==> src/rtl/glitc_ritc_ctrl_tx_pkg.sv <==
// ============================================================================
// glitc_ritc_ctrl_tx_pkg : FSM encodings and frame sizing for the RITC control link
// Rev 1.0
// ============================================================================
`default_nettype none

package glitc_ritc_ctrl_tx_pkg;

    typedef enum logic [1:0] {
        ST_IDLE  = 2'd0,
        ST_SHIFT = 2'd1,
        ST_LOAD  = 2'd2,
        ST_DONE  = 2'd3
    } state_e;

    localparam int DEF_ADDR_BITS = 7;
    localparam int DEF_DATA_BITS = 12;
    localparam int DEF_CLK_DIV   = 4;
    localparam int DEF_LOAD_HOLD = 2;

    function automatic int frame_bits(input int addr_bits, input int data_bits);
        return addr_bits + data_bits;
    endfunction

endpackage

`default_nettype wire

==> src/rtl/glitc_ritc_sclk_gen.sv <==
// ============================================================================
// glitc_ritc_sclk_gen : SCLK phase counter with rise/fall clock-enable pulses
// Rev 1.0
// ============================================================================
`default_nettype none

module glitc_ritc_sclk_gen #(
    parameter int CLK_DIV = 4
) (
    input  logic clk,
    input  logic rst,
    input  logic clr_i,
    input  logic en_i,
    output logic sclk_o,
    output logic rise_ce_o,
    output logic fall_ce_o
);

    localparam int PHASES = 2 * CLK_DIV;
    localparam int CW     = (PHASES > 2) ? $clog2(PHASES) : 1;

    localparam logic [CW-1:0] C_LAST      = CW'(PHASES - 1);
    localparam logic [CW-1:0] C_HALF      = CW'(CLK_DIV);
    localparam logic [CW-1:0] C_HALF_LAST = CW'(CLK_DIV - 1);

    logic [CW-1:0] cnt_q, cnt_d;
    logic          sclk_q, sclk_d;

    // The ce pulses flag the edge on which the registered SCLK will change.
    always_comb begin
        rise_ce_o = en_i && (cnt_q == C_HALF_LAST);
        fall_ce_o = en_i && (cnt_q == C_LAST);
        cnt_d     = cnt_q;
        if (clr_i) begin
            cnt_d = '0;
        end else if (en_i) begin
            cnt_d = (cnt_q == C_LAST) ? '0 : cnt_q + CW'(1);
        end
        sclk_d = (cnt_d >= C_HALF);
    end

    always_ff @(posedge clk) begin
        if (rst) begin
            cnt_q  <= '0;
            sclk_q <= 1'b0;
        end else begin
            cnt_q  <= cnt_d;
            sclk_q <= sclk_d;
        end
    end

    assign sclk_o = sclk_q;

endmodule

`default_nettype wire

==> src/rtl/glitc_ritc_ctrl_tx.sv <==
// ============================================================================
// glitc_ritc_ctrl_tx : serialises {addr,data} to one RITC and captures DOUT readback
// Rev 1.0
// ============================================================================
`default_nettype none

module glitc_ritc_ctrl_tx
    import glitc_ritc_ctrl_tx_pkg::*;
#(
    parameter int ADDR_BITS = DEF_ADDR_BITS,
    parameter int DATA_BITS = DEF_DATA_BITS,
    parameter int CLK_DIV   = DEF_CLK_DIV,
    parameter int LOAD_HOLD = DEF_LOAD_HOLD
) (
    input  logic                                 clk,
    input  logic                                 rst,
    input  logic                                 cmd_valid_i,
    output logic                                 cmd_ready_o,
    input  logic [ADDR_BITS-1:0]                 cmd_addr_i,
    input  logic [DATA_BITS-1:0]                 cmd_data_i,
    output logic                                 busy_o,
    output logic                                 done_o,
    output logic [ADDR_BITS+DATA_BITS-1:0]       rdata_o,
    output logic                                 RITC_SCLK,
    output logic                                 RITC_DIN,
    output logic                                 RITC_LOAD,
    input  logic                                 RITC_DOUT
);

    localparam int FB       = frame_bits(ADDR_BITS, DATA_BITS);
    localparam int LOAD_CYC = 2 * CLK_DIV * LOAD_HOLD;
    localparam int BCW      = $clog2(FB + 1);
    localparam int LCW      = (LOAD_CYC > 2) ? $clog2(LOAD_CYC) : 1;

    state_e            state_q, state_d;
    logic              ready_q, ready_d;
    logic              busy_q, busy_d;
    logic              done_q, done_d;
    logic              din_q, din_d;
    logic              load_q, load_d;
    logic [FB-1:0]     tx_q, tx_d;
    logic [FB-1:0]     cap_q, cap_d;
    logic [FB-1:0]     rdata_q, rdata_d;
    logic [BCW-1:0]    bit_cnt_q, bit_cnt_d;
    logic [LCW-1:0]    load_cnt_q, load_cnt_d;
    logic              dout_q;

    logic              sclk_w, rise_ce_w, fall_ce_w;
    logic [FB-1:0]     frame_w;

    assign frame_w = {cmd_addr_i, cmd_data_i};

    // Cleared outside SHIFT so every frame starts with a full SCLK-low phase.
    glitc_ritc_sclk_gen #(
        .CLK_DIV (CLK_DIV)
    ) u_sclk_gen (
        .clk       (clk),
        .rst       (rst),
        .clr_i     (state_q != ST_SHIFT),
        .en_i      (state_q == ST_SHIFT),
        .sclk_o    (sclk_w),
        .rise_ce_o (rise_ce_w),
        .fall_ce_o (fall_ce_w)
    );

    always_comb begin
        state_d    = state_q;
        done_d     = 1'b0;
        din_d      = din_q;
        load_d     = load_q;
        tx_d       = tx_q;
        cap_d      = cap_q;
        rdata_d    = rdata_q;
        bit_cnt_d  = bit_cnt_q;
        load_cnt_d = load_cnt_q;

        case (state_q)
            ST_IDLE: begin
                if (cmd_valid_i && ready_q) begin
                    state_d   = ST_SHIFT;
                    din_d     = frame_w[FB-1];
                    tx_d      = frame_w << 1;
                    cap_d     = '0;
                    bit_cnt_d = '0;
                end
            end
            ST_SHIFT: begin
                if (rise_ce_w) begin
                    cap_d = {cap_q[FB-2:0], dout_q};
                end
                // The fall after the last bit doubles as the entry into LOAD.
                if (fall_ce_w) begin
                    if (bit_cnt_q == BCW'(FB - 1)) begin
                        state_d    = ST_LOAD;
                        din_d      = 1'b0;
                        load_d     = 1'b1;
                        load_cnt_d = '0;
                    end else begin
                        din_d     = tx_q[FB-1];
                        tx_d      = tx_q << 1;
                        bit_cnt_d = bit_cnt_q + BCW'(1);
                    end
                end
            end
            ST_LOAD: begin
                if (load_cnt_q == LCW'(LOAD_CYC - 1)) begin
                    state_d = ST_DONE;
                    load_d  = 1'b0;
                    done_d  = 1'b1;
                    rdata_d = cap_q;
                end else begin
                    load_cnt_d = load_cnt_q + LCW'(1);
                end
            end
            ST_DONE: begin
                state_d = ST_IDLE;
            end
            default: begin
                state_d = ST_IDLE;
            end
        endcase

        ready_d = (state_d == ST_IDLE);
        busy_d  = (state_d != ST_IDLE);
    end

    always_ff @(posedge clk) begin
        if (rst) begin
            state_q    <= ST_IDLE;
            ready_q    <= 1'b0;
            busy_q     <= 1'b0;
            done_q     <= 1'b0;
            din_q      <= 1'b0;
            load_q     <= 1'b0;
            tx_q       <= '0;
            cap_q      <= '0;
            rdata_q    <= '0;
            bit_cnt_q  <= '0;
            load_cnt_q <= '0;
            dout_q     <= 1'b0;
        end else begin
            state_q    <= state_d;
            ready_q    <= ready_d;
            busy_q     <= busy_d;
            done_q     <= done_d;
            din_q      <= din_d;
            load_q     <= load_d;
            tx_q       <= tx_d;
            cap_q      <= cap_d;
            rdata_q    <= rdata_d;
            bit_cnt_q  <= bit_cnt_d;
            load_cnt_q <= load_cnt_d;
            dout_q     <= RITC_DOUT;
        end
    end

    assign cmd_ready_o = ready_q;
    assign busy_o      = busy_q;
    assign done_o      = done_q;
    assign rdata_o     = rdata_q;
    assign RITC_SCLK   = sclk_w;
    assign RITC_DIN    = din_q;
    assign RITC_LOAD   = load_q;

endmodule

`default_nettype wire

==> config.mk <==
export PLATFORM = ihp-sg13g2
export DESIGN_NAME = glitc_ritc_ctrl_tx
export DESIGN_NICKNAME = d
export VERILOG_FILES = /design/src/rtl/glitc_ritc_ctrl_tx_pkg.sv /design/src/rtl/glitc_ritc_sclk_gen.sv /design/src/rtl/glitc_ritc_ctrl_tx.sv
export SDC_FILE = /design/constraint.sdc
export NUM_CORES = 1
export LEC_CHECK = 0
export BUFFER_PORTS_ARGS = -buffer_cell sg13g2_buf_2
export CAP_MARGIN = 30
export CORE_ASPECT_RATIO = 1.75
export CORE_MARGIN = 22
export CORE_UTILIZATION = 40
export CTS_BUF_LIST = sg13g2_buf_8
export DETAILED_ROUTE_END_ITERATION = 8
export GPL_TIMING_DRIVEN = 0
export SLEW_MARGIN = 20
export SYNTH_ARGS = -nofsm -noshare
export SYNTH_HDL_FRONTEND = slang
export SYNTH_HIERARCHICAL = 1
export SYNTH_SLANG_ARGS = --single-unit
==> constraint.sdc <==
create_clock -name clk -period 2.1 [get_ports clk]
set_input_delay 0.42 -clock clk [delete_from_list [all_inputs] [get_ports clk]]
set_output_delay 0.42 -clock clk [all_outputs]
set_load 0.05 [all_outputs]
==> results of run 1 <==
==> final cells by class <==
cell class / count / area, um2
multi-input combinational: 285 / 2680
clock inverter: 4 / 21.8
fill: 1002 / 8200
timing repair buffer: 80 / 720
inverter: 8 / 45.4
tie: 76 / 552
clock buffer: 17 / 401
buffer: 28 / 310
sequential: 76 / 3720
==> logic make-up after synthesis <==
kind of cell | after synthesis
compound gates | 78
xor+xnor | 4
buf+inv | 36
flops | 76
mux | 18
other cells | 2
simple gates | 185
==> through the flow <==
stage,instances,hold slack [ns],power (W),util
finish,574,0.291,0.00317,0.507
global route,574,0.308,0.00326,0.507
CTS,572,0.292,0.00319,0.505
detailed placement,549,0.285,0.00220,0.475
global placement,520,0.282,0.00218,0.462
floorplan,473,0.272,0.00214,-
==> registers in the layout, summed over array words and instances, names as in the netlist <==
register	flops
bit_cnt_q	5
state_q	2
rdata_o	19
RITC_LOAD	1
cap_q	19
RITC_DIN	1
cmd_ready_o	1
u_sclk_gen/cnt_q	3
dout_q	1
busy_o	1
load_cnt_q	4
done_o	1
tx_q	18
==> cell usage in the layout, fill, tap and decap left out, types with 4 or more instances in the layout <==
cell type / count
tiehi: 76
nand4_1: 4
nor2_1: 10
buf_4: 6
mux2_1: 18
nor2b_1: 20
buf_1: 42
nor2_2: 4
dfrbpq_1: 76
nand3_1: 23
buf_2: 55
inv_1: 11
o21ai_1: 9
a21oi_1: 61
and2_1: 5
buf_8: 21
nor3_1: 6
nand2_1: 97
nand3b_1: 4
==> power groups by stage <==
stage	combinational [W]	clock, W	sequential [W]
global placement	0.000169	0	0.00202
floorplan	0.000117	0	0.00202
finish	0.000195	0.000976	0.00200
CTS	0.000190	0.000997	0.00200
global route	0.000217	0.00105	0.00200
detailed placement	0.000183	0	0.00202
==> worst max-delay path, stage by stage, from the launching register on <==
cell and delay (ns):
dfrbpq_1 0.20, buf_8 0.08, buf_4 0.11, nand2b_2 0.06
inv_2 0.06, buf_8 0.09, buf_8 0.07, buf_4 0.10
nand3_1 0.15, nor2_2 0.10, inv_1 0.08, nor2_2 0.10
a21oi_2 0.09, buf_8 0.09, buf_4 0.11, buf_16 0.09
buf_4 0.10, mux2_1 0.14
==> routing by layer <==
layer   share of wire  track usage  up-vias
Metal2           0.60        0.180     1330
Metal1              -            -     1679
Metal5              0            0        -
Metal3           0.37       0.0819       55
Metal4          0.034     0.000929        0
==> worst min path at each step <==
stage,from,to,cells past startpoint
final,rdata_o[9],rdata_o[9],2
after global routing,rdata_o[9],rdata_o[9],2
after CTS,dout_q,cap_q[0],2
after detailed placement,dout_q,cap_q[0],2
after global placement,dout_q,cap_q[0],2
after floorplan,dout_q,cap_q[0],2
==> synthesized netlist by cell type <==
cell and instances:
or3_1 1, dfrbpq_1 76, inv_1 7, or2_1 3
nor2_2 2, nor2_1 12, nand3b_1 4, and2_1 5
buf_1 16, inv_2 1, mux2_1 18, a21oi_1 61
o21ai_1 9, nor2b_1 20, xor2_1 2, a21oi_2 1
xnor2_1 2, nand2b_1 2, a21o_1 2, nor2b_2 1
a221oi_1 3, nor3_2 1, tiehi 2, nand2b_2 1
a22oi_1 2, nor3_1 6, buf_8 2, buf_16 1
buf_2 9, and4_1 1, nand2_1 97, nand3_1 23
nor4_1 2, nand4_1 4
==> what timing repair did <==
action / 4_1_cts / 5_1_grt
resized for setup: 16 / 3
setup buffers: 3 / 2
setup endpoints to repair: 46 / 16
pin swaps: 4 / 2
==> summary.md, run 1 <==
| Metric | Value |
|---|---|
| YS warnings | `4` |
| Buffers on Ports | `47` |
| Largest net degree at the start of global routing | `17` |
| Total core area | `roughly 17000 um2` |
| Post-Layout Inst Area | `8450 um2` |
| Vias | `between 3000 and 4000` |
| Synthesized cell area | `6730 um2` |
| Clock Power Share | `0.308` |
| DRC errors left | `0` |
| RR Endpoint | `tx_q[12]` |
| Worst-path clk slew | `0.03 ns` |
| Total Nets Final | `595` |
| Post-synthesis compound-gate area fraction | `0.110` |
| Detailed-route wire length | `12800 um` |
| Clock sink total | `76` |
| Outcome | `complete, but fails checks` |
| CTS tree | `built` |
| Die width | `142 um` |
| Final hold vios | `0` |
| Critical path launch point type | `register` |
| Crit path capture | `tx_q[12]` |
| Ranking of synthesized cells by area | `dfrbpq_1, nand2_1, a21oi_1` |
| Metal3 wire len | `4710 um` |
| Worst setup margin | `around 0.16 ns` |
| XOR/XNOR Fraction of Synth Area | `0.00862` |
| Yosys reg bits | `76` |
| Worst r2r src | `state_q[0]` |
| DP Worst Slack | `-0.679 ns` |
| CP arrival | `2.05 ns` |
| WL Metal4 | `around 430 um` |
| Metal2 wire length | `approximately 7700 um` |
| Max VDD drop | `approximately 6600 uV` |
| Pwr Density | `between 300 and 400 nW/um2` |
| Layout cell share with drive strength beyond 1 | `0.162` |
| Largest family of logic cells by synthesized area | `simple AND/OR/NAND/NOR gates` |
| Mux contribution to synthesized area | `0.0485` |
| I/O pin cnt | `between 40 and 50` |
| Vert. Die Dim | `216 um` |
| NetSw | `between 0.0004 and 0.0005 W` |
| Vias per cell | `roughly 5.3` |
| Sequential share of power | `0.631` |
| Final period util | `0.925` |
| CP Max Fanout | `8` |
| DR WL/cell | `between 20 and 25 um` |
| First-pass DRT Iterations | `4` |
| Leak pwr | `~540 nW` |
| HP Class | `reg2reg` |
| TAP cells | `0` |
| Fmax | `between 500 and 600 MHz` |
| Vias in the first global route | `about 3200` |
| Reg-to-reg slack, setup | `0.16 ns` |
| Root buf cell | `buf_8` |
| H-tree depth | `4` |
| # setup viols final | `0` |
| Diode count | `0` |
| Hold buffer count at CTS | `0` |
| Crit Path Category | `reg2reg` |
| Worst Setup End Kind | `register` |
| Die Area | `30600 um2` |
| Total placed instance area | `roughly 8000 um2` |
| Max-fanout violation count | `1` |
| Internal Power | `roughly 0.0027 W` |
| TritonCTS Buffers | `17` |
| Req. time, crit path | `2.21 ns` |
| Slew HR | `0.907` |
| Synth Instances | `between 300 and 400` |
| Area delta synth->final | `25.5%` |
| Max cap viols | `0` |
| Simple-Gate Fraction of Synth Area | `0.228` |
| Global-route wire length before repair | `around 21000 um` |
| Failing checks | `max-fanout violations` |
| Pins Over Slew Limit | `0` |
| Overflow after GRT | `0` |
| # rows | `between 40 and 50` |
| Comb power frac | `0.061` |
| GP Congestion | `0.499` |
| Critical Path Source | `state_q[0]` |
| Worst skew pair latency | `0.23 ns` |
| Sequential area share after synthesis | `0.553` |
| Initial DRC Count | `~140` |
| Clock tree buffer depth | `2` |
| Cell variety after synth | `34` |
| Synth area leader | `dfrbpq_1` |
| Final ANT Viol Nets | `0` |
| Max Clock Skew | `around 0.0052 ns` |
| Fin Setup TNS | `0 ns` |
| Dpl hpwl | `approximately 10000 um` |
| RSZ-0062 raised after global routing | `no` |
| Yosys top cell area share | `0.553` |
| Switching portion of total power | `0.158` |
| Synth Area per Inst | `16.9 um2` |
| Total global routing track utilization | `0.0624` |
| Initial Utilization | `0.404` |
| Worst Tran Pin Value | `0.233 ns` |
| Worst reg2reg path depth | `17` |
| Antenna violations before repair | `0` |
| Crit path time final | `1.94 ns` |
Note: power is estimated with default switching activity, not from simulation.
==> run 2, diff against run 1 <==
--- a/config.mk
+++ b/config.mk
@@ -10,7 +10,7 @@
 export CORE_ASPECT_RATIO = 1.75
 export CORE_MARGIN = 22
 export CORE_UTILIZATION = 40
-export CTS_BUF_LIST = sg13g2_buf_8
+export CTS_BUF_LIST = sg13g2_buf_16
 export DETAILED_ROUTE_END_ITERATION = 8
 export GPL_TIMING_DRIVEN = 0
 export SLEW_MARGIN = 20
==> run 2 against run 1 <==
Compared with the run above:
- the run still ends with max-fanout violations unresolved
- critical endpoint is now tx_q[14]
- critical path type unchanged
- setup slack got worse by 0.0028 ns
- non-clock buffer count did not move
- clock skew is 0.00051 ns lower
- cell area rose by 4.5%
- die area is the same
==> summary.md, run 2 (synthesis results as in run 1) <==
| Metric | Value |
|---|---|
| Fmax | `514 MHz (was 515 MHz)` |
| Crit path time final | `1.95 ns (was 1.94 ns)` |
| Global-route wire length before repair | `20800 um (was 20900 um)` |
| Initial DRC Count | `114 (was 141)` |
| Total core area | `16700 um2 (unchanged)` |
| Pins Over Slew Limit | `0 (unchanged)` |
| Pwr Density | `434 nW/um2 (was 375 nW/um2)` |
| Vias per cell | `5.32 (was 5.34)` |
| Placed Cells | `549 (unchanged)` |
| Die Area | `30600 um2 (unchanged)` |
| Slew HR | `0.912 (was 0.907)` |
| Critical Path Source | `state_q[0] (unchanged)` |
| Area delta synth->final | `31.1% (was 25.5%)` |
| Switching portion of total power | `0.153 (was 0.158)` |
| Clock tree buffer depth | `2 (unchanged)` |
| Layout cell share with drive strength beyond 1 | `0.164 (was 0.162)` |
| CP arrival | `2.04 ns (was 2.05 ns)` |
| # setup viols final | `0 (unchanged)` |
| DRC errors left | `0 (unchanged)` |
| Final period util | `0.926 (was 0.925)` |
| Dpl hpwl | `10200 um (unchanged)` |
| Worst skew pair latency | `0.21 ns (was 0.23 ns)` |
| Comb power frac | `0.051 (was 0.061)` |
| Register area | `3720 um2 (unchanged)` |
| Detailed-route wire length | `12800 um (about the same)` |
| NetSw | `0.000586 W (was 0.000499 W)` |
| Diode count | `0 (unchanged)` |
| Max cap viols | `0 (unchanged)` |
| Max-fanout violation count | `1 (unchanged)` |
| Crit Path Category | `reg2reg (unchanged)` |
| Vias | `3055 (was 3064)` |
| Vias in the first global route | `3208 (was 3219)` |
| H-tree depth | `4 (unchanged)` |
| RSZ-0062 raised after global routing | `no (unchanged)` |
| Final core occ | `0.530 (was 0.507)` |
| CTS tree | `built (unchanged)` |
| Die width | `142 um (unchanged)` |
| Total global routing track utilization | `0.0621 (was 0.0624)` |
| CP Max Fanout | `8 (unchanged)` |
| Final ANT Viol Nets | `0 (unchanged)` |
| Min-Delay Startpoint | `dout_q (was rdata_o[9])` |
| Critical path launch point type | `register (unchanged)` |
| Hold Slack | `0.288 ns (was 0.291 ns)` |
| Antenna violations before repair | `0 (unchanged)` |
| Fillcell total | `965 (was 1002)` |
| Sequential share of power | `0.522 (was 0.631)` |
| Worst-path clk slew | `0.02 ns (was 0.03 ns)` |
| GP Congestion | `0.499 (unchanged)` |
| Post-Layout Cell Count | `574 (unchanged)` |
| Root buf cell | `buf_16 (was buf_8)` |
| Failing checks | `max-fanout violations (unchanged)` |
| TAP cells | `0 (unchanged)` |
| TritonCTS Buffers | `17 (unchanged)` |
| Total Nets Final | `595 (unchanged)` |
| Outcome | `complete, but fails checks (unchanged)` |
| Most frequent cells in the layout | `nand2_1, dfrbpq_1, tiehi (unchanged)` |
| Largest net degree at the start of global routing | `17 (unchanged)` |
| Buffers on Ports | `47 (unchanged)` |
| Initial Utilization | `0.404 (unchanged)` |
| Max Clock Skew | `0.00468 ns (was 0.00519 ns)` |
| Internal Power | `0.00325 W (was 0.00267 W)` |
| Req. time, crit path | `2.19 ns (was 2.21 ns)` |
| Most common cell after layout, fill and taps aside | `nand2_1 (unchanged)` |
| Overflow after GRT | `0 (unchanged)` |
| Max VDD drop | `4910 uV (was 6650 uV)` |
| First-pass DRT Iterations | `4 (unchanged)` |
| Hold buffer count at CTS | `0 (unchanged)` |
| Total Power | `0.00384 W (was 0.00317 W)` |
| DR WL/cell | `22.3 um (about the same)` |
| HP Class | `reg2reg (unchanged)` |
| Clock sink total | `76 (unchanged)` |
| Final hold vios | `0 (unchanged)` |
| Worst Tran Pin Value | `0.220 ns (was 0.233 ns)` |
| Area of the multi-input gates | `2680 um2 (unchanged)` |
| Leak pwr | `534 nW (was 544 nW)` |
| Worst Setup End Kind | `register (unchanged)` |
| # rows | `45 (unchanged)` |
| Clock Power Share | `0.427 (was 0.308)` |
| Worst r2r src | `state_q[0] (unchanged)` |
| I/O pin cnt | `48 (unchanged)` |
| Vert. Die Dim | `216 um (unchanged)` |
## run 2: worst max-delay path: stages (launching register included)
cell and delay [ns]:
dfrbpq_1 0.20, buf_8 0.08, buf_4 0.11, nand2b_2 0.07, inv_2 0.07, buf_8 0.09, buf_8 0.08, buf_4 0.10
nand3_1 0.07, buf_4 0.10, nor2_2 0.07, inv_1 0.08, nor2_2 0.11, a21oi_2 0.09, buf_8 0.09, buf_4 0.11
buf_16 0.09, buf_4 0.10, mux2_1 0.14
## run 2: cell type report
cell class                      count  area share
Inverter                            8     0.00514
Buffer                             28      0.0351
Sequential cell                    76       0.422
Tie cell                           76      0.0625
Clock inverter                      4     0.00247
Multi-Input combinational cell    285       0.303
Clock buffer                       17      0.0873
Timing Repair Buffer               80      0.0824
## run 2: through the flow
step | worst slack (ns) | TNS, ns | area [um2]
after floorplan | 0.487 | 0 | 7270
after global placement | 0.0240 | 0 | 7700
after detailed placement | -0.679 | -15.86 | 7910
after CTS | 0.0648 | 0 | 8760
after global routing | 0.0223 | 0 | 8830
final | 0.155 | 0 | 8830
## run 2: final timing paths
path	endpoint	slack, ns	depth (start not counted)
setup / recovery	tx_q[14]	0.15	18
hold reg to reg	cap_q[0]	0.29	2
setup reg to reg	tx_q[14]	0.15	18
hold / removal	cap_q[0]	0.29	2
## run 2: power groups by stage
stage / registers (W) / clock network, W / logic (W)
detailed placement: 0.00202 / 0 / 0.000183
finish: 0.00200 / 0.00164 / 0.000196
global placement: 0.00202 / 0 / 0.000169
CTS: 0.00200 / 0.00167 / 0.000188
global route: 0.00200 / 0.00172 / 0.000217
floorplan: 0.00202 / 0 / 0.000117
## run 2: timing repair
action                     4_1_cts  5_1_grt
gates cloned                     0        0
setup buffers                    4        1
setup endpoints to repair       46       21
resized for setup               11        8
pin swaps                        2        0
hold endpoints to repair         0        0
## run 2: metal layers
metal   vias to the layer above  routed length [um]  track usage  share of wire
Metal1                     1678                   -            -              -
Metal2                     1329                7890        0.179           0.62
Metal3                       46                4680       0.0822           0.37
Metal4                        2                 234            0          0.018
Metal5                        -                   2            0        0.00016
==> run 3, diff against run 2 <==
==> constraint.sdc (replaced) <==
create_clock -name clk -period 2.38 [get_ports clk]
set_input_delay 0.476 -clock clk [delete_from_list [all_inputs] [get_ports clk]]
set_output_delay 0.476 -clock clk [all_outputs]
set_load 0.05 [all_outputs]
==> run 3 against run 2 <==
Compared with the run above:
- the run still ends with max-fanout violations unresolved
- maximum frequency is 12% lower
- sequential power is 11% lower
- critical path depth stayed put
- largest power group unchanged
- non-clock buffer count is 1 lower
- die area stayed put
- clock power is 12% lower
- combinational power is 15% lower
- sequential share of layout area is 0.34 points higher
- wire length is 0.12% lower
==> summary.md, run 3 (synthesis results as in run 1) <==
| Metric | Value |
|---|---|
| Buffers on Ports | `47 (unchanged)` |
| Overflow after GRT | `0 (unchanged)` |
| Fmax | `452 MHz (was 514 MHz)` |
| Failing checks | `max-fanout violations (unchanged)` |
| Outcome | `complete, but fails checks (unchanged)` |
| Hold endpoint | `cap_q[0] (unchanged)` |
| Die Area | `30600 um2 (unchanged)` |
| Hold Slack | `0.289 ns (was 0.288 ns)` |
| Worst r2r src | `state_q[0] (unchanged)` |
| Most common cell after layout, fill and taps aside | `nand2_1 (unchanged)` |
| Area delta synth->final | `30.1% (was 31.1%)` |
| TAP cells | `0 (unchanged)` |
| Fillcell total | `970 (was 965)` |
| Vias | `3085 (was 3055)` |
| Hold Crit Depth | `2 (unchanged)` |
| RR Endpoint | `tx_q[14] (unchanged)` |
| Worst-path clk slew | `0.02 ns (about the same)` |
| First-pass DRT Iterations | `4 (unchanged)` |
| Total global routing track utilization | `0.0620 (was 0.0621)` |
| Antenna violations before repair | `0 (unchanged)` |
| CP Max Fanout | `8 (unchanged)` |
| Worst skew pair latency | `0.21 ns (about the same)` |
| CP arrival | `2.31 ns (was 2.04 ns)` |
| Diode count | `0 (unchanged)` |
| Max VDD drop | `4320 uV (was 4910 uV)` |
| # rows | `45 (unchanged)` |
| Pins Over Slew Limit | `0 (unchanged)` |
| Pwr Density | `386 nW/um2 (was 434 nW/um2)` |
| Final core occ | `0.526 (was 0.530)` |
| Max Clock Skew | `0.00457 ns (was 0.00468 ns)` |
| Total Nets Final | `594 (was 595)` |
| Layout cell share with drive strength beyond 1 | `0.161 (was 0.164)` |
| H-tree depth | `4 (unchanged)` |
| Leak pwr | `536 nW (was 534 nW)` |
| Critical path launch point type | `register (unchanged)` |
| Max-fanout violation count | `1 (unchanged)` |
| Min-Delay Startpoint | `dout_q (unchanged)` |
| Crit Path Category | `reg2reg (unchanged)` |
| Area of the multi-input gates | `2670 um2 (was 2680 um2)` |
| DR WL/cell | `22.3 um (about the same)` |
| Register area | `3720 um2 (unchanged)` |
| Global-route wire length before repair | `20800 um (about the same)` |
| Dpl hpwl | `10200 um (unchanged)` |
| HP Class | `reg2reg (unchanged)` |
| TritonCTS Buffers | `17 (unchanged)` |
| Reg-to-reg slack, setup | `0.17 ns (was 0.15 ns)` |
| Vert. Die Dim | `216 um (unchanged)` |
| Worst reg2reg path depth | `18 (unchanged)` |
| Vias per cell | `5.38 (was 5.32)` |
| Root buf cell | `buf_16 (unchanged)` |
| Clock tree buffer depth | `2 (unchanged)` |
| Slew HR | `0.862 (was 0.912)` |
| # setup viols final | `0 (unchanged)` |
| Final ANT Viol Nets | `0 (unchanged)` |
| Largest net degree at the start of global routing | `17 (unchanged)` |
| Initial DRC Count | `126 (was 114)` |
| Final period util | `0.930 (was 0.926)` |
| Detailed-route wire length | `12800 um (about the same)` |
| Req. time, crit path | `2.47 ns (was 2.19 ns)` |
| RSZ-0062 raised after global routing | `no (unchanged)` |
| Worst Setup End Kind | `register (unchanged)` |
| Worst Tran Pin Value | `0.346 ns (was 0.220 ns)` |
| Crit path time final | `2.21 ns (was 1.95 ns)` |
| CTS tree | `built (unchanged)` |
| Vias in the first global route | `3218 (was 3208)` |
| Total core area | `16700 um2 (unchanged)` |
| Most frequent cells in the layout | `nand2_1, dfrbpq_1, tiehi (unchanged)` |
| DRC errors left | `0 (unchanged)` |
| Total Power | `0.00338 W (was 0.00384 W)` |
| Final hold vios | `0 (unchanged)` |
| Max cap viols | `0 (unchanged)` |
| I/O pin cnt | `48 (unchanged)` |
| Clock sink total | `76 (unchanged)` |
| GP Congestion | `0.499 (unchanged)` |
| Die width | `142 um (unchanged)` |
| Initial Utilization | `0.404 (unchanged)` |
[run 3: report_power, final]
part | total, W | internal, W | switching, W
sequential | 0.00177 | 0.00176 | 0.00000711
combinational | 0.000167 | 0.0000707 | 0.0000962
clock | 0.00145 | 0.00103 | 0.000413
total | 0.00338 | 0.00286 | 0.000516
[run 3: layout make-up]
type / count / share of cell area
Buffer: 28 / 0.0331
Clock buffer: 17 / 0.0880
Clock inverter: 4 / 0.00249
Inverter: 8 / 0.00518
Multi-Input combinational cell: 285 / 0.305
Sequential cell: 76 / 0.425
Tie cell: 76 / 0.0630
Timing Repair Buffer: 79 / 0.0785
[run 3: critical path: stages (launching register included)]
cell	delay [ns]
dfrbpq_1	0.19
buf_8	0.08
buf_2	0.12
nand2b_2	0.08
inv_2	0.06
buf_2	0.09
buf_4	0.12
buf_2	0.08
buf_1	0.12
nand3_1	0.19
nor2_2	0.10
inv_1	0.08
nor2_2	0.11
a21oi_2	0.09
buf_8	0.09
buf_4	0.11
buf_16	0.09
buf_2	0.13
mux2_1	0.16
[run 3: worst max-delay path by stage]
stage / start / endpoint / slack [ns] / cells past startpoint
after floorplan: state_q[1] / tx_q[10] / 0.77 / 12
after global placement: state_q[1] / state_q[1] / 0.30 / 10
after detailed placement: state_q[0] / tx_q[14] / -0.40 / 18
after CTS: state_q[0] / cap_q[13] / 0.03 / 18
after global routing: state_q[0] / cap_q[17] / 0.002 / 18
final: state_q[0] / tx_q[14] / 0.17 / 18
[run 3: through the flow]
stage | instance area [um2] | setup slack, ns | TNS, ns | std cells
6_report | 8760 | 0.166 | 0 | 573
5_1_grt | 8760 | 0.00207 | 0 | 573
4_1_cts | 8730 | 0.0309 | 0 | 572
3_5_place_dp | 7910 | -0.399 | -5.52 | 549
3_3_place_gp | 7700 | 0.304 | 0 | 520
2_1_floorplan | 7270 | 0.767 | 0 | 473
[run 3: repair_timing]
item,4_1_cts,5_1_grt
hold buffers,0,0
resized for setup,6,6
gates cloned,0,0
endpoints found under the setup margin,28,20
pin swaps,2,1
hold endpoints to repair,0,0
setup buffers,2,1
[run 3: metal layers]
layer,global-route usage,wire length [um],vias up
Metal5,0,0,-
Metal4,0,330,0
Metal3,0.0823,4710,59
Metal2,0.178,7750,1350
Metal1,-,-,1676
